<file path="src/rtl/mem_arbiter_pkg.sv">
// Shared constants for the two-requester memory arbiter: FSM encodings,
// requester identifiers and the BUSY watchdog counter width.
package mem_arbiter_pkg;

   typedef enum logic [1:0] {
      ST_IDLE = 2'd0,
      ST_BUSY = 2'd1,
      ST_RESP = 2'd2
   } state_t;

   typedef logic req_id_t;

   localparam req_id_t REQ_CPU = 1'b0;
   localparam req_id_t REQ_DMA = 1'b1;

   localparam int CNT_W = 8;

   // Read and write both high collapse to a read, so "pending" is just the OR.
   function automatic logic is_pending(input logic rd, input logic wr);
      return rd | wr;
   endfunction

endpackage

</file>
<file path="src/rtl/arb_rr_select.sv">
// Two-way round-robin pick: a lone pending requester wins outright, a tie
// goes to whichever requester was not granted last.
module arb_rr_select
   import mem_arbiter_pkg::*;
(
   input  logic cpu_pend,
   input  logic dma_pend,
   input  logic last_grant,
   output logic winner,
   output logic any_pend
);

   always_comb begin
      winner   = REQ_CPU;
      any_pend = cpu_pend | dma_pend;
      if (cpu_pend && dma_pend) begin
         winner = (last_grant == REQ_CPU) ? REQ_DMA : REQ_CPU;
      end else if (dma_pend) begin
         winner = REQ_DMA;
      end
   end

endmodule

</file>
<file path="src/rtl/mem_arbiter.sv">
// Arbitrates one memory port between a CPU and a DMA requester with
// round-robin tie-breaking, registered strobes and a BUSY watchdog.
//
// Handshake: a requester holds read/write (plus addr/wdata) high until it sees
// its done pulse and drops the request in that done cycle; the memory answers
// a strobe with a one-cycle inputReady while the arbiter is BUSY.
module mem_arbiter
   import mem_arbiter_pkg::*;
#(
   parameter int WORD_SIZE = 16,
   parameter int TIMEOUT   = 255
)
(
   input  logic                 clk,
   input  logic                 reset,
   input  logic                 cpu_read,
   input  logic                 cpu_write,
   input  logic [WORD_SIZE-1:0] cpu_addr,
   input  logic [WORD_SIZE-1:0] cpu_wdata,
   input  logic                 dma_read,
   input  logic                 dma_write,
   input  logic [WORD_SIZE-1:0] dma_addr,
   input  logic [WORD_SIZE-1:0] dma_wdata,
   output logic                 cpu_done,
   output logic                 dma_done,
   output logic                 cpu_grant,
   output logic                 dma_grant,
   output logic [WORD_SIZE-1:0] rdata,
   output logic                 err,
   output logic                 readM,
   output logic                 writeM,
   output logic [WORD_SIZE-1:0] address,
   output logic [WORD_SIZE-1:0] mem_wdata,
   input  logic [WORD_SIZE-1:0] mem_rdata,
   input  logic                 inputReady,
   output logic [1:0]           state_dbg
);

   localparam logic [CNT_W-1:0] TIMEOUT_LAST = CNT_W'(TIMEOUT - 1);

   state_t             state_q, state_d;
   logic [CNT_W-1:0]   busy_cnt_q;
   req_id_t            last_grant_q;
   req_id_t            owner_q;
   logic               op_read_q;

   req_id_t            winner;
   logic               any_pend;
   logic               sel_read;
   logic [WORD_SIZE-1:0] sel_addr;
   logic [WORD_SIZE-1:0] sel_wdata;
   logic               complete;
   logic               abort;
   logic               grant_now;

   logic                 readM_d, writeM_d;
   logic [WORD_SIZE-1:0] address_d, mem_wdata_d, rdata_d;
   logic                 cpu_grant_d, dma_grant_d;
   logic                 cpu_done_d, dma_done_d, err_d;

   assign state_dbg = state_q;

   arb_rr_select u_rr (
      .cpu_pend   (is_pending(cpu_read, cpu_write)),
      .dma_pend   (is_pending(dma_read, dma_write)),
      .last_grant (last_grant_q),
      .winner     (winner),
      .any_pend   (any_pend)
   );

   always_comb begin
      sel_read  = (winner == REQ_CPU) ? cpu_read  : dma_read;
      sel_addr  = (winner == REQ_CPU) ? cpu_addr  : dma_addr;
      sel_wdata = (winner == REQ_CPU) ? cpu_wdata : dma_wdata;
   end

   assign grant_now = (state_q == ST_IDLE) && any_pend;
   // inputReady in the final watchdog cycle wins over the abort.
   assign complete  = (state_q == ST_BUSY) && inputReady;
   assign abort     = (state_q == ST_BUSY) && !inputReady && (busy_cnt_q == TIMEOUT_LAST);

   // State register
   always_ff @(posedge clk or posedge reset) begin
      if (reset) begin
         state_q <= ST_IDLE;
      end else begin
         state_q <= state_d;
      end
   end

   // Next-state logic
   always_comb begin
      state_d = state_q;
      case (state_q)
         ST_IDLE: if (any_pend)           state_d = ST_BUSY;
         ST_BUSY: if (complete || abort)  state_d = ST_RESP;
         ST_RESP:                         state_d = ST_IDLE;
         default:                         state_d = ST_IDLE;
      endcase
   end

   // Output logic: next values for the registered outputs
   always_comb begin
      readM_d     = readM;
      writeM_d    = writeM;
      address_d   = address;
      mem_wdata_d = mem_wdata;
      rdata_d     = rdata;
      cpu_grant_d = cpu_grant;
      dma_grant_d = dma_grant;
      cpu_done_d  = 1'b0;
      dma_done_d  = 1'b0;
      err_d       = 1'b0;
      case (state_q)
         ST_IDLE: begin
            if (any_pend) begin
               readM_d     = sel_read;
               writeM_d    = !sel_read;
               address_d   = sel_addr;
               mem_wdata_d = sel_wdata;
               cpu_grant_d = (winner == REQ_CPU);
               dma_grant_d = (winner == REQ_DMA);
            end
         end
         ST_BUSY: begin
            if (complete || abort) begin
               readM_d    = 1'b0;
               writeM_d   = 1'b0;
               cpu_done_d = (owner_q == REQ_CPU);
               dma_done_d = (owner_q == REQ_DMA);
               err_d      = abort;
               if (complete && op_read_q) begin
                  rdata_d = mem_rdata;
               end
            end
         end
         ST_RESP: begin
            cpu_grant_d = 1'b0;
            dma_grant_d = 1'b0;
         end
         default: begin
            readM_d     = 1'b0;
            writeM_d    = 1'b0;
            cpu_grant_d = 1'b0;
            dma_grant_d = 1'b0;
         end
      endcase
   end

   always_ff @(posedge clk or posedge reset) begin
      if (reset) begin
         readM     <= 1'b0;
         writeM    <= 1'b0;
         address   <= '0;
         mem_wdata <= '0;
         rdata     <= '0;
         cpu_grant <= 1'b0;
         dma_grant <= 1'b0;
         cpu_done  <= 1'b0;
         dma_done  <= 1'b0;
         err       <= 1'b0;
      end else begin
         readM     <= readM_d;
         writeM    <= writeM_d;
         address   <= address_d;
         mem_wdata <= mem_wdata_d;
         rdata     <= rdata_d;
         cpu_grant <= cpu_grant_d;
         dma_grant <= dma_grant_d;
         cpu_done  <= cpu_done_d;
         dma_done  <= dma_done_d;
         err       <= err_d;
      end
   end

   // Owner/op are latched with every grant; last_grant tracks aborted ones too.
   always_ff @(posedge clk or posedge reset) begin
      if (reset) begin
         last_grant_q <= REQ_DMA;
         owner_q      <= REQ_CPU;
         op_read_q    <= 1'b0;
      end else if (grant_now) begin
         last_grant_q <= winner;
         owner_q      <= winner;
         op_read_q    <= sel_read;
      end
   end

   // Watchdog counter: zero outside BUSY, so it is clear on every BUSY entry.
   always_ff @(posedge clk or posedge reset) begin
      if (reset) begin
         busy_cnt_q <= '0;
      end else if (state_q == ST_BUSY) begin
         busy_cnt_q <= busy_cnt_q + 1'b1;
      end else begin
         busy_cnt_q <= '0;
      end
   end

endmodule

</file>
<file path="config.mk">
export PLATFORM = asap7
export DESIGN_NAME = mem_arbiter
export DESIGN_NICKNAME = d
export VERILOG_FILES = /design/src/rtl/mem_arbiter_pkg.sv /design/src/rtl/arb_rr_select.sv /design/src/rtl/mem_arbiter.sv
export SDC_FILE = /design/constraint.sdc
export NUM_CORES = 1
export LEC_CHECK = 0
export BUFFER_PORTS_ARGS = -buffer_cell BUFx2_ASAP7_75t_R
export CAP_MARGIN = 20
export CORE_MARGIN = 1.2
export CORE_UTILIZATION = 30
export CORNER = BC
export CTS_CLUSTER_SIZE = 40
export DETAILED_ROUTE_END_ITERATION = 10
export PLACE_DENSITY = 0.63
export SLEW_MARGIN = 20
export SYNTH_ARGS = -nofsm -noshare
export SYNTH_HDL_FRONTEND = slang
export SYNTH_SLANG_ARGS = --single-unit
</file>
<file path="constraint.sdc">
# times in ps, capacitances in fF
create_clock -name clk -period 538 [get_ports clk]
set_input_delay 26.9 -clock clk [delete_from_list [all_inputs] [get_ports clk]]
set_output_delay 26.9 -clock clk [all_outputs]
set_load 1 [all_outputs]
</file>
* Word-level counts from Yosys, hierarchy flattened *
Cells that the tools add are included.
Widths: inputs -> output; s select.

storage, ports and cells
  register bits = 68
  memories kept = 0
  RAM bits = 0
  bits of input ports = 87
  bits in read-only memories = 0
  output and inout bits = 57
  bits in latches = 0

operators by class
  divide/modulo/power cells = 0
  $lt $le $gt $ge = 0
  muxes and demuxes = 25
  $add $sub $neg = 1
  bitwise operators = 7
  shift operators = 0
  reductions and logical operators = 15
  equal/unequal tests = 5
  $mul = 0

operators by type and width
  kind                 count
  $mux 16              2
  $mux 1               15
  $add 8x1->8 const B  1
  $eq 8x8->1 const B   1
  $mux 8               1
  $logic_and 1x1->1    6
  $pmux 1 s3           2
  $reduce_and 2->1     3
  $reduce_and 3->1     2
  $mux 2               2
  $not 1->1            4
  $pmux 1 s2           2
  $pmux 2 s2           1
  $or 1x1->1           3
  $eq 2x1->1 const B   1
  $eq 2x2->1 const B   1
  $logic_not 1->1      2
  $logic_not 2->1      1
  $ne 2x1->1 const B   1
  $ne 2x2->1 const B   1
  $logic_or 1x1->1     1

* Logic depth before layout (Yosys ltp) *
Gate-level depths: netlist of run 1.

  depth in word-level cells = 7
  depth in mapped cells = 6
  gate-level depth less buffers = 4

* By module *
From an unflattened synthesis of run 1, not the netlist that was laid out.

unflattened totals
  cell total of the unflattened synthesis = 375
  area, all modules = 52.430 um2

by module, submodules not included
  module         area each (um2)  cells each  times used  seq. area each (um2)
  mem_arbiter    52.167           372         1           25.777
  arb_rr_select  0.262            3           1           0.000

* Worst setup path before layout of run 1 *
Ideal clock, no wire load.

  path type = reg-to-reg
  start point = reg busy_cnt_q[0]
  end point = reg busy_cnt_q[7]
  cell stages (with the launch flop) = 5
  clock period less this slack = 172.5 ps
  arrival time = 157.9 ps
  setup slack = 365.5 ps
  data required time = 523.4 ps
  path buffers = 0
  cell sequence = DFFASRHQNx1 > OR5x1 > OR3x1 > XOR2x2 > AND2x2

on the way
  cells in the longest elaborated chain, start to end = 2

ends and longest elaborated chain
  item                    RTL line            RTL
  from (decl)             mem_arbiter.sv:42   logic [CNT_W-1:0] busy_cnt_q;
  from (signal assigned)  mem_arbiter.sv:194  busy_cnt_q <= busy_cnt_q + 1'b1;
  $add 8x1->8             mem_arbiter.sv:194
  $mux 8                  mem_arbiter.sv:193  end else if (state_q == ST_BUSY) begin

No other way between the ends.
A chain may end at the register's enable or synchronous reset.

* Final worst setup path of run 1 *
  start point = reg last_grant_q
  end point = reg address[7]

on the way
  cells in the longest elaborated chain, start to end = 3

ends and longest elaborated chain
  item                    RTL line             RTL
  from (decl)             mem_arbiter.sv:43    req_id_t last_grant_q;
  from (signal assigned)  mem_arbiter.sv:183   last_grant_q <= winner;
  $mux 1                  arb_rr_select.sv:17  winner = (last_grant == REQ_CPU) ? REQ_DMA : REQ_CPU;
  $mux 1                  arb_rr_select.sv:16  if (cpu_pend && dma_pend) begin
  $mux 16                 mem_arbiter.sv:73    sel_addr = (winner == REQ_CPU) ? cpu_addr : dma_addr;
  to (signal assigned)    mem_arbiter.sv:165   address <= address_d;
  to (decl)               mem_arbiter.sv:32    output logic [WORD_SIZE-1:0] address,

No other way between the ends.

==> results by stage, run 1 <==
Clock network:
- The number of setup buffers added after CTS is 0.
- Counting every sink on the clock net gives 68.
- The root cell of the clock tree is BUFx4_ASAP7_75t_R.
- The total clock buffers created by CTS is 9.
- The number of buffers between clock root and the deepest sink is 2.
- The H-tree depth reported by CTS is 3.
- The number of gates resized after CTS was 0.
- Buffers inserted to repair hold after CTS numbered 18.
- The CTS tree is done.
- The clock-pin slew on the worst setup and hold paths is 17 ps.
- The clock network latency to the later pin of the worst-skew pair is 47 ps.

Finish:
- At the end of the flow, the number of nets in the layout was 677.
- The number of antenna diodes in the final layout is 0.
- From synthesis to final layout, the design area changed by 33.0%.
- At the end of the flow the core is filled with cells to 40.8%.
- In the final layout, the share of cells above drive strength 1 is 46.1%.

Floorplanning:
- The row count is 48.
- The initial core utilization is 30.7%.
- The floorplan step set the die height to 15.6 um.
- The placeable core region is 170 um^2.
- The number of ports placed on the die boundary is 144.
- The die covers 243 um^2.
- The floorplan step set the die width to 15.6 um.

Place:
- During placement, the flow inserted port buffers numbering 143.
- The estimated wirelength of the detail-placed design is 925 um.
- OpenSTA, run right after detailed placement, puts the worst setup slack at 241 ps.
- Routability-driven placement finished with a final weighted congestion of 0.586.

Global routing:
- For this run the aggregate overflow at the end of global routing stands at 0.
- The number of global-route vias before repair was 4103.
- The first-pass GRT wire length is 2010 um.
- The global routing usage summed across all routing layers is 6.40%.
- The pin count of the biggest net entering global routing is 49.

Timing:
- For this run, the top clock speed supported by timing is 3.32 GHz.
- The transition time of the tightest slew-check pin is 194 ps.
- Summed over all failing endpoints, the final setup total negative slack is 0 ps.
- The smallest setup slack after layout is 236 ps.
- The smallest clock period supported by the final layout is computed as 302 ps.
- Measured against its own limit, the worst slew margin works out to 39.3%.
- The worst path uses 56.1% of the clock period.
- The number of pins with negative max-slew slack in the final report was 0.
- The number of hold violations in the final report is 0.
- Setup repair after global routing left no endpoint under its margin.
- Setup violations remaining at the end of the flow were counted as 0.
- The worst clock skew on the final layout is 3.60 ps.
- The worst hold margin is 4.26 ps.

Setup path:
- The arrival time of the worst setup path is 334 ps.
- The largest fanout on the critical path is 36.
- On the worst path, the slowest cell contributes a delay of 121 ps.
- STA classifies the critical path startpoint as a flip-flop.
- The critical-path cell with the highest stage delay is OAI21x1_ASAP7_75t_R.
- The signal on the critical path passes through OAI21x1, AO21x1, OA21x2.
- STA classifies the critical path endpoint as a flip-flop.
- For the worst setup path, the data required time is 570 ps.
- The critical setup path kind is reg2reg.

Routing:
- The remaining routing DRC violations is 0.
- The count of nets left with antenna violations once routing finished came out at 0.
- The routed layout has 4128 vias.
- The aggregate routed wire length is 1260 um.
- Using the TritonRoute via totals, the vias-per-cell ratio works out to 5.98.
- The post-detailed-route wirelength per cell is 1.83 um.
- The number of iterations in the first detailed-routing pass is 4.
- The detailed router finished its first iteration with 148 violations.

Logic synthesis:
- Counting flops and latches in the post-synthesis netlist gives 68.
- After synthesis, the cell types taking the most area are DFFASRHQNx1_ASAP7_75t_R (49%), OA21x2_ASAP7_75t_R (9.6%), NAND2x1_ASAP7_75t_R (8.9%).
- Averaged over all synthesized cells, the footprint is 0.140 um^2.
- The netlist area before placement is 52.2 um^2.
- The area share of the largest cell type after synthesis is 49.4%.
- The most area-hungry cell type in the Yosys netlist is DFFASRHQNx1_ASAP7_75t_R.
- In the synthesized netlist, the number of instances is 373.
- The yosys synthesis warning count is 1.
- After synthesis, the netlist uses 28 different library cells.
- The proportion of synthesized chip area in sequential cells is 49.4%.

Min path:
- The path class of the tightest hold or removal check is in2reg.

Power and ir drop:
- The share of power burned in the clock network is 13.4%.
- For this design the static power due to leakage is 0.0321 uW.
- The combinational share of power is 47.9%.
- The sequential group share of total power is 38.7%.
- The internal portion of total power is 648 uW.
- The power spent charging and discharging nets is 368 uW.
- In this run switching power makes up 36.2% of total power.
- The maximum vdd drop is 0.00283 V.
- The power density over cell area is 14600 nW/um^2.

Status:
- The run finished with clean final reports.

Job:
- The tool flagged a number of max-cap violations equal to 0.
==> layer usage <==
layer / vias to the layer above / global-route usage, % / wire length [um]
M7: - / 0 / 0
M6: 0 / 0 / 0
M5: 0 / 3.44 / 99
M4: 92 / 2.42 / 118
M3: 274 / 11.7 / 561
M2: 2178 / 14.1 / 484
M1: 1584 / - / -
==> cell type report <==
class	count	area (um^2)
fill	876	101
tie	68	2.97
clock buffer	12	1.40
clock inverter	3	0.248
tap	96	2.80
multi-input combinational	214	21.4
timing repair buffer	163	11.9
inverter	66	2.92
sequential	68	25.8
==> stage by stage <==
step                instance area (um^2)  power (uW)  std cells
floorplan                           55.1         766        440
global placement                    66.5         880        657
detailed placement                  66.5         883        657
CTS                                 69.4        1020        690
global route                        69.4        1060        690
finish                              69.4        1020        690
==> synthesized netlist by cell type (all sizes together) <==
library cell and n:
AND2 3, AND3 10, AO21 34, AO221 2
AOI21 2, BUF 24, DFFASRHQN 68, INV 66
NAND2 53, NAND3 1, NOR2 5, NOR3 1
OA21 49, OA211 32, OA31 1, OAI21 5
OAI22 1, OR2 5, OR3 4, OR4 3
OR5 1, TIEHI 1, XOR2 2
==> sequential cells by signal, summed over array words and instances (netlist names), 2 cells and up <==
signal      flops
busy_cnt_q      8
state_dbg       2
address        16
mem_wdata      16
rdata          16
==> power by group through the flow <==
| stage | logic [uW] | registers (uW) | clock network [uW] |
|---|---|---|---|
| final | 486 | 394 | 136 |
| after global placement | 482 | 398 | 0 |
| after global routing | 514 | 400 | 144 |
| after floorplan | 390 | 376 | 0 |
| after CTS | 490 | 394 | 139 |
| after detailed placement | 484 | 399 | 0 |
==> cell families (layout without fill, tap and decap cells) <==
group,count (synthesis),count (layout),synth area share (%)
compound gates,126,126,25.3
xor+xnor,2,2,0.615
buf+inv,90,244,9.55
flops,68,68,49.4
other cells,1,68,0.0838
simple gates,86,86,15.1
==> layout by cell type (no fill, tap or decap), types with 2 or more instances in the layout <==
cell	n
NAND2x1_ASAP7_75t_R	53
INVx2_ASAP7_75t_R	2
OR2x2_ASAP7_75t_R	5
AO221x1_ASAP7_75t_R	2
AND3x1_ASAP7_75t_R	10
BUFx3_ASAP7_75t_R	2
OR4x1_ASAP7_75t_R	2
TIEHIx1_ASAP7_75t_R	68
DFFASRHQNx1_ASAP7_75t_R	68
AOI21x1_ASAP7_75t_R	2
INVx4_ASAP7_75t_R	2
BUFx4_ASAP7_75t_R	9
OAI21x1_ASAP7_75t_R	5
OA211x2_ASAP7_75t_R	32
OA21x2_ASAP7_75t_R	49
AND2x2_ASAP7_75t_R	3
BUFx2_ASAP7_75t_R	162
NOR2x1_ASAP7_75t_R	5
OR3x1_ASAP7_75t_R	4
XOR2x2_ASAP7_75t_R	2
INVx1_ASAP7_75t_R	64
AO21x1_ASAP7_75t_R	34
==> critical path: cells and delay by family, from the launching register on <==
family	cells	cell delay, ps
DFF	1	108
AOI/OAI and AO/OA	3	165
==> final timing paths <==
| path | start | endpoint | slack (ps) | cells past startpoint |
|---|---|---|---|---|
| setup / recovery | last_grant_q | address[7] | 236 | 3 |
| max in group asynchronous | reset | busy_cnt_q[6] | 446 | 4 |
| hold / removal | mem_rdata[12] | rdata[12] | 4 | 3 |
| min in group asynchronous | reset | busy_cnt_q[4] | 9 | 3 |
| hold reg to reg | dma_grant | dma_grant | 39 | 1 |
| setup reg to reg | last_grant_q | address[7] | 236 | 3 |
(Power assumes the default switching activity.)
==> run 2, diff against run 1 <==
==> constraint.sdc (replaced) <==
# times in ps, capacitances in fF
create_clock -name clk -period 280 [get_ports clk]
set_input_delay 14 -clock clk [delete_from_list [all_inputs] [get_ports clk]]
set_output_delay 14 -clock clk [all_outputs]
set_load 1 [all_outputs]
==> run 2 against run 1 <==
  * Flip-flop and latch count stayed put
  * Die area is the same
  * Utilization increased by 2.7 points
  * Total power increased by 97%
  * Clock skew fell by 1.0 ps
  * Non-clock buffer count rose by 57
  * Via count up 7.8%
  * Register-to-register slack got worse by 160 ps
  * Global-route usage shrank 0.11 points
  * Largest power group unchanged
  * Maximum frequency rose by 47%
  * Cell count is 8.3% higher
  * Count of clock-buffer cells in the layout is 3 higher
  * Largest cell class unchanged
==> results by stage, run 2 (synthesized netlist as in run 1, its figures left out) <==
Routing:
- The M3 routed wirelength came to 589 um (was 561 um).
- The number of iterations in the first detailed-routing pass is 4 (unchanged).
- The total M4 wirelength after detailed routing came to 107 um (was 118 um).
- The post-detailed-route wirelength per cell is 1.70 um (was 1.83 um).
- The starting DRC count in detailed routing is 130 (was 148).
- The remaining routing DRC violations is 0 (unchanged).
- The residual antenna-violating net count after detailed routing is 0 (unchanged).
- The wire length on M2 is 472 um (was 484 um).
- The aggregate routed wire length was 1270 um (was 1260 um).
- The via count normalized by instance count came to 5.96 (was 5.98).
- The total number of vias is 4449 (was 4128).

Power and ir drop:
- The power density over cell area is 27100 nW/um^2 (was 14600 nW/um^2).
- The switching fraction of total power was 35.3% (was 36.2%).
- The maximum vdd drop is 0.00511 V (was 0.00283 V).
- The sequential group share of total power is 36.6% (was 38.7%).
- The combinational share of power is 49.3% (was 47.9%).
- The internal portion of total power was 1300 uW (was 648 uW).
- The cell leakage power is 0.0353 uW (was 0.0321 uW).
- The power spent charging and discharging nets is 708 uW (was 368 uW).
- The share of power burned in the clock network came to 14.1% (was 13.4%).

Timing:
- Setup repair after global routing missed its margin: no (unchanged).
- The total negative setup slack is 0 ps (unchanged).
- The number of hold violations in the final report is 0 (unchanged).
- The time the worst path needs with I/O delays and setup came to 205 ps (was 302 ps).
- The top achievable clock speed was 4.88 GHz (was 3.32 GHz).
- The portion of the clock cycle consumed by the worst path in the final layout came to 73.1% (was 56.1%).
- The transition time of the tightest slew-check pin was 122 ps (was 194 ps).
- The number of setup violations in the final report is 0 (unchanged).
- The worst hold margin came to 4.17 ps (was 4.26 ps).
- The number of pins with negative max-slew slack in the final report is 0 (unchanged).
- The relative slew slack came to 62.0% (was 39.3%).
- The worst clock skew on the final layout is 2.60 ps (was 3.60 ps).

Place:
- The number of port buffers is 143 (unchanged).
- The estimated wirelength of the detail-placed design came to 936 um (was 925 um).
- The final weighted congestion in routability-driven placement is 0.554 (was 0.586).

Global routing:
- The global routing usage summed across all routing layers was 6.29% (was 6.40%).
- The number of global-route vias before repair is 4326 (was 4103).
- The total global routing overflow is 0 (unchanged).
- The pin count of the biggest net entering global routing came to 36 (was 49).
- The first-pass GRT wire length came to 1990 um (was 2010 um).

Finish:
- The most common library cell in the layout ignoring fill and taps is BUFx2_ASAP7_75t_R (unchanged).
- The area added between synthesis and finish is 41.8% (was 33.0%).
- The fraction of layout instances using a drive strength above 1 is 50.8% (was 46.1%).
- The post-layout net count came to 734 (was 677).
- Largest registers: address x16, mem_wdata x16, rdata x16 (unchanged).
- Top library cells by usage in the layout, fill and taps aside: BUFx2_ASAP7_75t_R (215), DFFASRHQNx1_ASAP7_75t_R (68), TIEHIx1_ASAP7_75t_R (68), INVx1_ASAP7_75t_R (64), NAND2x1_ASAP7_75t_R (53) (was BUFx2_ASAP7_75t_R (162), DFFASRHQNx1_ASAP7_75t_R (68), TIEHIx1_ASAP7_75t_R (68), INVx1_ASAP7_75t_R (64), NAND2x1_ASAP7_75t_R (53)).
- The count of inserted antenna diode cells is 0 (unchanged).

Clock network:
- The total clock buffers created by CTS is 9 (unchanged).
- The CTS tree is done (unchanged).
- The number of buffers between clock root and the deepest sink is 2 (unchanged).
- The clock network latency to the later pin of the worst-skew pair is 46 ps (was 47 ps).
- The clock-pin slew on the worst setup and hold paths is 15 ps (was 17 ps).
- The post-CTS setup repair buffer count was 0 (unchanged).
- The root cell of the clock tree is BUFx4_ASAP7_75t_R (unchanged).
- The clock sink count is 68 (unchanged).
- The H-tree depth reported by CTS is 3 (unchanged).
- The post-CTS resize count is 0 (unchanged).

Setup path:
- The startpoint type of the worst setup path is a flip-flop (unchanged).
- Worst path cell trace: INVx2, OR4x2, BUFx6f, NAND2x1, OA21x2 (was OAI21x1, AO21x1, OA21x2).
- The largest fanout on the critical path is 23 (was 36).
- The critical path data required time is 313 ps (was 570 ps).
- The critical setup path kind was reg2reg (unchanged).
- The register-to-register path setup slack was 75 ps (was 236 ps).
- The critical path startpoint is state_dbg[1] (was last_grant_q).
- The startpoint of the worst register-to-register path is state_dbg[1] (was last_grant_q).
- The critical path's largest stage delay is 62 ps (was 121 ps).
- The capturing point of the worst reg2reg path is rdata[11] (was address[7]).
- The critical-path cell with the highest stage delay is DFFASRHQNx1_ASAP7_75t_R (was OAI21x1_ASAP7_75t_R).
- The nature of the critical path endpoint is a flip-flop (unchanged).
- The family of cells with the greatest summed delay on the critical path is flip-flops (was compound AO/OA/AOI/OAI gates).
- The arrival time of the worst setup path came to 237 ps (was 334 ps).
- The logic depth of the worst path, buffers included is 5 (was 3).
- The logic depth of the worst register-to-register path is 5 (was 3).
- The buffer and inverter count on the worst path came to 2 (was 0).

Floorplanning:
- The placeable core region was 170 um^2 (unchanged).
- The width of the die is 15.6 um (unchanged).
- The number of ports placed on the die boundary is 144 (unchanged).
- The chip height is 15.6 um (unchanged).
- The initial core utilization is 30.7% (unchanged).
- The full die area was 243 um^2 (unchanged).
- The row count is 48 (unchanged).

Status:
- Status: finished, final reports clean (unchanged).

Min path:
- The worst min-delay path startpoint is cpu_read (was mem_rdata[12]).
- The cell count of the worst hold path is 4 (was 3).
- The end point of the worst hold path is op_read_q (was rdata[12]).
- The worst hold path class is in2reg (unchanged).

Job:
- The number of violations of the max-capacitance limit is 0 (unchanged).
run 2: cell types whose count changed in the layout (fill, tap and decap cells not counted):
cell	previous run	this run
BUFx2_ASAP7_75t_R	162	215
BUFx3_ASAP7_75t_R	2	5
BUFx6f_ASAP7_75t_R	0	3
BUFx12_ASAP7_75t_R	1	3
INVx4_ASAP7_75t_R	2	0
BUFx8_ASAP7_75t_R	1	0
INVx3_ASAP7_75t_R	1	0
run 2: worst max-delay path by stage:
stage | endpoint | slack [ps]
global route | rdata[11] | 72
floorplan | last_grant_q | 87
global placement | rdata[15] | 86
detailed placement | rdata[11] | 84
finish | rdata[11] | 75
CTS | rdata[11] | 81
run 2: layout make-up:
cell class              instances  area (um^2)
flip-flops and latches         68         25.8
inverters                      66         2.92
well taps                      96         2.80
fillers                       892         96.0
multi-input cells             214         21.4
repair buffers                220         16.3
tie cells                      68         2.97
clock buffers                  15         1.84
run 2: through the flow:
stage	power, uW	area, um^2	std cells	setup WS (ps)	utilization, %
after floorplan	1470	55.1	440	86.6	-
after global routing	2090	74.0	747	71.9	43.5
after global placement	1700	67.2	663	86.2	39.5
after detailed placement	1710	67.2	663	83.8	39.5
after CTS	2020	73.9	746	80.7	43.5
final	2000	74.0	747	75.2	43.5
run 2: power by group through the flow:
stage | clock network, uW | registers, uW | logic [uW]
finish | 283 | 734 | 987
CTS | 290 | 735 | 995
floorplan | 0 | 722 | 750
global route | 299 | 745 | 1040
global placement | 0 | 742 | 961
detailed placement | 0 | 744 | 969
run 2: worst reg2reg max path, delay by kind of cell, from the launching register on:
kind	cells	stage delay [ps]
simple gates	2	66
flops	1	62
buf+inv	2	47
compound gates	1	17
run 2: per-layer routing:
| layer | up-vias | global-route usage (%) | share of wire, % |
|---|---|---|---|
| M1 | 1698 | - | - |
| M2 | 2366 | 13.0 | 37 |
| M3 | 293 | 12.3 | 46 |
| M4 | 92 | 2.18 | 8.4 |
| M5 | 0 | 3.46 | 8.0 |
| M6 | 0 | 0 | 0 |
| M7 | - | 0 | 0 |
run 2: repair_timing:
action                     in CTS  in global routing
setup endpoints to repair       0                  0
hold buffers                   68                  1
hold endpoints to repair       82                  1
==> run 3, diff against run 2 <==
--- a/config.mk
+++ b/config.mk
@@ -5,6 +5,7 @@
 export SDC_FILE = /design/constraint.sdc
 export NUM_CORES = 1
 export LEC_CHECK = 0
+export ABC_AREA = 1
 export BUFFER_PORTS_ARGS = -buffer_cell BUFx2_ASAP7_75t_R
 export CAP_MARGIN = 20
 export CORE_MARGIN = 1.2
@@ -12,7 +13,7 @@
 export CORNER = BC
 export CTS_CLUSTER_SIZE = 40
 export DETAILED_ROUTE_END_ITERATION = 10
-export PLACE_DENSITY = 0.63
+export PLACE_DENSITY = 0.62
 export SLEW_MARGIN = 20
 export SYNTH_ARGS = -nofsm -noshare
 export SYNTH_HDL_FRONTEND = slang
==> constraint.sdc (replaced) <==
# times in ps, capacitances in fF
create_clock -name clk -period 210 [get_ports clk]
set_input_delay 10.5 -clock clk [delete_from_list [all_inputs] [get_ports clk]]
set_output_delay 10.5 -clock clk [all_outputs]
set_load 1 [all_outputs]
==> run 3 against run 2 <==
  * Non-clock buffer count up 153
  * Synthesized cell count fell by 8.8%
  * Worst hold slack lost 2.9 ps
  * Register-to-register slack got worse by 69 ps
  * Global-route usage up 0.27 points
  * Sequential share of layout area decreased by 5.0 points
  * Count of clock-buffer cells in the layout decreased by 6
  * First-iteration DRC count decreased by 24%
  * Critical path depth grew 2
  * Combinational power rose by 83%
  * Critical path type unchanged
  * Critical endpoint is now address[8]
  * Largest power group unchanged
  * Highest routed layer unchanged
==> results by stage, run 3 <==
Status:
- Status: finished, final reports clean (unchanged).

Finish:
- The most common library cell in the layout ignoring fill and taps is BUFx2_ASAP7_75t_R (unchanged).
- Top library cells by usage in the layout, fill and taps aside: BUFx2_ASAP7_75t_R (363), DFFASRHQNx1_ASAP7_75t_R (68), TIEHIx1_ASAP7_75t_R (68), INVx1_ASAP7_75t_R (63), NAND2x2_ASAP7_75t_R (60) (was BUFx2_ASAP7_75t_R (215), DFFASRHQNx1_ASAP7_75t_R (68), TIEHIx1_ASAP7_75t_R (68), INVx1_ASAP7_75t_R (64), NAND2x1_ASAP7_75t_R (53)).
- Largest registers: address x16, mem_wdata x16, rdata x16 (unchanged).
- The count of inserted antenna diode cells was 0 (unchanged).
- The area added between synthesis and finish is 61.2% (was 41.8%).
- The fraction of layout instances using a drive strength above 1 is 60.7% (was 50.8%).
- The post-layout net count is 864 (was 734).
- The post-layout utilization of the core came to 50.3% (was 43.5%).

Logic synthesis:
- The mean area per synthesized cell came to 0.158 um^2 (was 0.140 um^2).
- The gate count after technology mapping is 340 (was 373).
- The proportion of synthesized chip area in sequential cells is 48.0% (was 49.4%).
- The top flip-flop cell by instance count after synthesis is DFFASRHQNx1_ASAP7_75t_R (unchanged).
- Most area-consuming cells after synthesis: DFFASRHQNx1_ASAP7_75t_R (48%), NAND2x2_ASAP7_75t_R (16%), AOI22x1_ASAP7_75t_R (8.1%) (was DFFASRHQNx1_ASAP7_75t_R (49%), OA21x2_ASAP7_75t_R (9.6%), NAND2x1_ASAP7_75t_R (8.9%)).
- The post-synthesis sequential element count is 68 (unchanged).
- The area share of the largest cell type after synthesis is 48.0% (was 49.4%).
- Most numerous cell types in the synthesized netlist: DFFASRHQNx1_ASAP7_75t_R (68), INVx1_ASAP7_75t_R (64), NAND2x2_ASAP7_75t_R (60) (was DFFASRHQNx1_ASAP7_75t_R (68), INVx1_ASAP7_75t_R (65), NAND2x1_ASAP7_75t_R (53)).
- The netlist area before placement came to 53.7 um^2 (was 52.2 um^2).
- The count of unique library cells instantiated by Yosys is 26 (was 28).
- The most frequently used cell type in the post-synthesis netlist is DFFASRHQNx1_ASAP7_75t_R (unchanged).
- The async set or reset register ratio after synthesis is 100% (unchanged).
- The yosys synthesis warning count is 1 (unchanged).
- The most area-hungry cell type in the Yosys netlist is DFFASRHQNx1_ASAP7_75t_R (unchanged).

Power and ir drop:
- The power density over cell area is 34200 nW/um^2 (was 27100 nW/um^2).
- The power spent charging and discharging nets was 1200 uW (was 708 uW).
- The share of power burned in the clock network is 10.8% (was 14.1%).
- The sequential group share of total power is 28.2% (was 36.6%).
- The switching fraction of total power came to 40.4% (was 35.3%).
- The cell leakage power came to 0.0444 uW (was 0.0353 uW).
- The maximum vdd drop is 0.00669 V (was 0.00511 V).
- The internal portion of total power is 1770 uW (was 1300 uW).
- The combinational share of power is 61.0% (was 49.3%).

Floorplanning:
- The chip height came to 15.8 um (was 15.6 um).
- The placeable core region was 172 um^2 (was 170 um^2).
- The full die area is 249 um^2 (was 243 um^2).
- The number of ports placed on the die boundary came to 144 (unchanged).
- The initial core utilization was 31.2% (was 30.7%).
- The width of the die is 15.8 um (was 15.6 um).
- The row count is 48 (unchanged).

Routing:
- The number of iterations in the first detailed-routing pass is 4 (unchanged).
- The total number of vias is 4784 (was 4449).
- The post-detailed-route wirelength per cell came to 1.57 um (was 1.70 um).
- The aggregate routed wire length is 1380 um (was 1270 um).
- The via count normalized by instance count is 5.45 (was 5.96).
- The residual antenna-violating net count after detailed routing is 0 (unchanged).
- The remaining routing DRC violations is 0 (unchanged).
- The starting DRC count in detailed routing came to 99 (was 130).

Setup path:
- The critical path data required time is 243 ps (was 313 ps).
- The critical setup path kind was reg2reg (unchanged).
- The last element of the critical path was address[8] (was rdata[11]).
- The startpoint type of the worst setup path is a flip-flop (unchanged).
- The capturing point of the worst reg2reg path is address[8] (was rdata[11]).
- The arrival time of the worst setup path was 237 ps (about the same).
- The logic depth of the worst register-to-register path is 7 (was 5).
- The nature of the critical path endpoint is a flip-flop (unchanged).
- The largest fanout on the critical path is 35 (was 23).
- The critical path startpoint is state_dbg[1] (unchanged).
- The register-to-register path setup slack is 6 ps (was 75 ps).
- The startpoint of the worst register-to-register path is state_dbg[1] (unchanged).

Clock network:
- The CTS tree is done (unchanged).
- The total clock buffers created by CTS was 9 (unchanged).
- The post-CTS setup repair buffer count is 0 (unchanged).
- The number of buffers between clock root and the deepest sink is 2 (unchanged).
- The clock-pin slew on the worst setup and hold paths was 18 ps (was 15 ps).
- The clock sink count was 68 (unchanged).
- The H-tree depth reported by CTS is 3 (unchanged).
- The post-CTS resize count is 0 (unchanged).
- The root cell of the clock tree is BUFx4_ASAP7_75t_R (unchanged).
- The clock network latency to the later pin of the worst-skew pair is 48 ps (was 46 ps).

Global routing:
- The first-pass GRT wire length is 2100 um (was 1990 um).
- The global routing usage summed across all routing layers came to 6.56% (was 6.29%).
- The pin count of the biggest net entering global routing came to 36 (unchanged).
- The total global routing overflow was 0 (unchanged).
- The number of global-route vias before repair came to 4461 (was 4326).

Timing:
- The transition time of the tightest slew-check pin is 115 ps (was 122 ps).
- The worst clock skew on the final layout is 3.09 ps (was 2.60 ps).
- Setup repair after global routing missed its margin: no (unchanged).
- The number of hold violations in the final report came to 0 (unchanged).
- The time the worst path needs with I/O delays and setup is 204 ps (was 205 ps).
- The number of pins with negative max-slew slack in the final report is 0 (unchanged).
- The portion of the clock cycle consumed by the worst path in the final layout is 96.9% (was 73.1%).
- The top achievable clock speed was 4.91 GHz (was 4.88 GHz).
- The relative slew slack is 64.1% (was 62.0%).
- The total negative setup slack is 0 ps (unchanged).
- The number of setup violations in the final report was 0 (unchanged).

Min path:
- The worst hold path class is in2reg (unchanged).

Job:
- The number of violations of the max-capacitance limit came to 0 (unchanged).

Place:
- The final weighted congestion in routability-driven placement is 0.532 (was 0.554).
- The estimated wirelength of the detail-placed design was 968 um (was 936 um).
- The number of port buffers is 143 (unchanged).
==> run 3: changes by cell type after synthesis, moves of 11 or more <==
cell,before,now
AO21x2_ASAP7_75t_R,0,11
NAND2x2_ASAP7_75t_R,0,60
AO21x1_ASAP7_75t_R,34,16
OA21x2_ASAP7_75t_R,49,1
AND3x1_ASAP7_75t_R,10,24
AOI22x1_ASAP7_75t_R,0,30
NAND2x1_ASAP7_75t_R,53,10
OA211x2_ASAP7_75t_R,32,0
BUFx2_ASAP7_75t_R,15,1
==> run 3: layout make-up <==
type / instances / area (um^2)
fillers: 811 / 85.6
repair buffers: 373 / 27.6
flip-flops and latches: 68 / 25.8
multi-input cells: 188 / 22.7
inverters: 69 / 3.15
tie cells: 68 / 2.97
well taps: 96 / 2.80
clock buffers: 9 / 0.919
clock inverters: 7 / 0.598
==> run 3: how the worst min path moves through the flow <==
| stage | to | start | cells past startpoint | slack, ps |
|---|---|---|---|---|
| after floorplan | mem_wdata[1] | dma_wdata[1] | 2 | 10 |
| after global placement | mem_wdata[1] | dma_wdata[1] | 3 | 24 |
| after detailed placement | mem_wdata[1] | dma_wdata[1] | 3 | 24 |
| after CTS | rdata[10] | mem_rdata[10] | 3 | -18 |
| after global routing | address[2] | cpu_addr[2] | 5 | -0.2 |
| final | address[2] | cpu_addr[2] | 5 | 1 |
==> run 3: power by group through the flow <==
stage                     clock network, uW  logic, uW  registers, uW
after floorplan                           0       1110            851
after global placement                    0       1410            848
after detailed placement                  0       1420            851
after CTS                               328       1760            838
after global routing                    343       1900            847
final                                   320       1810            836
==> run 3: layer usage <==
metal	track usage, %	wire [um]	up-vias
M7	0	0	-
M1	-	-	1871
M5	3.18	92	0
M4	2.90	145	87
M2	13.8	475	2528
M3	12.5	664	298
M6	0	0	0
==> run 3: cell families (layout without fill, tap and decap cells) <==
group / count (synthesis) / count (layout) / synth area share (%)
other cells: 1 / 68 / 0.0815
xor+xnor: 1 / 1 / 0.299
simple gates: 118 / 118 / 26.6
compound gates: 69 / 69 / 15.4
flops: 68 / 68 / 48.0
buf+inv: 83 / 458 / 9.61
==> run 3: repair_timing <==
item,4_1_cts,5_1_grt
hold buffers,132,88
endpoints found under the hold margin,84,80
setup endpoints to repair,0,0
==> run 3: worst max-delay path, cell delays in order, from the launching register on <==
cell                     delay (ps)
DFFASRHQNx1_ASAP7_75t_R          44
AND2x2_ASAP7_75t_R               22
AND2x4_ASAP7_75t_R               19
INVx4_ASAP7_75t_R                23
AOI22x1_ASAP7_75t_R              16
BUFx2_ASAP7_75t_R                21
NAND2x2_ASAP7_75t_R               7
BUFx2_ASAP7_75t_R                13
==> run 3: stage by stage <==
stage / worst slack, ps / hold WS, ps / power, uW / area [um^2] / cells
2_1_floorplan: 20.1 / 10.0 / 1960 / 56.6 / 407
3_3_place_gp: 28.6 / 23.6 / 2260 / 69.0 / 642
4_1_cts: 7.41 / -18.3 / 2930 / 80.1 / 790
6_report: 6.46 / 1.26 / 2960 / 86.6 / 878
3_5_place_dp: 24.1 / 23.8 / 2270 / 69.0 / 642
5_1_grt: 0.453 / -0.232 / 3090 / 86.6 / 878
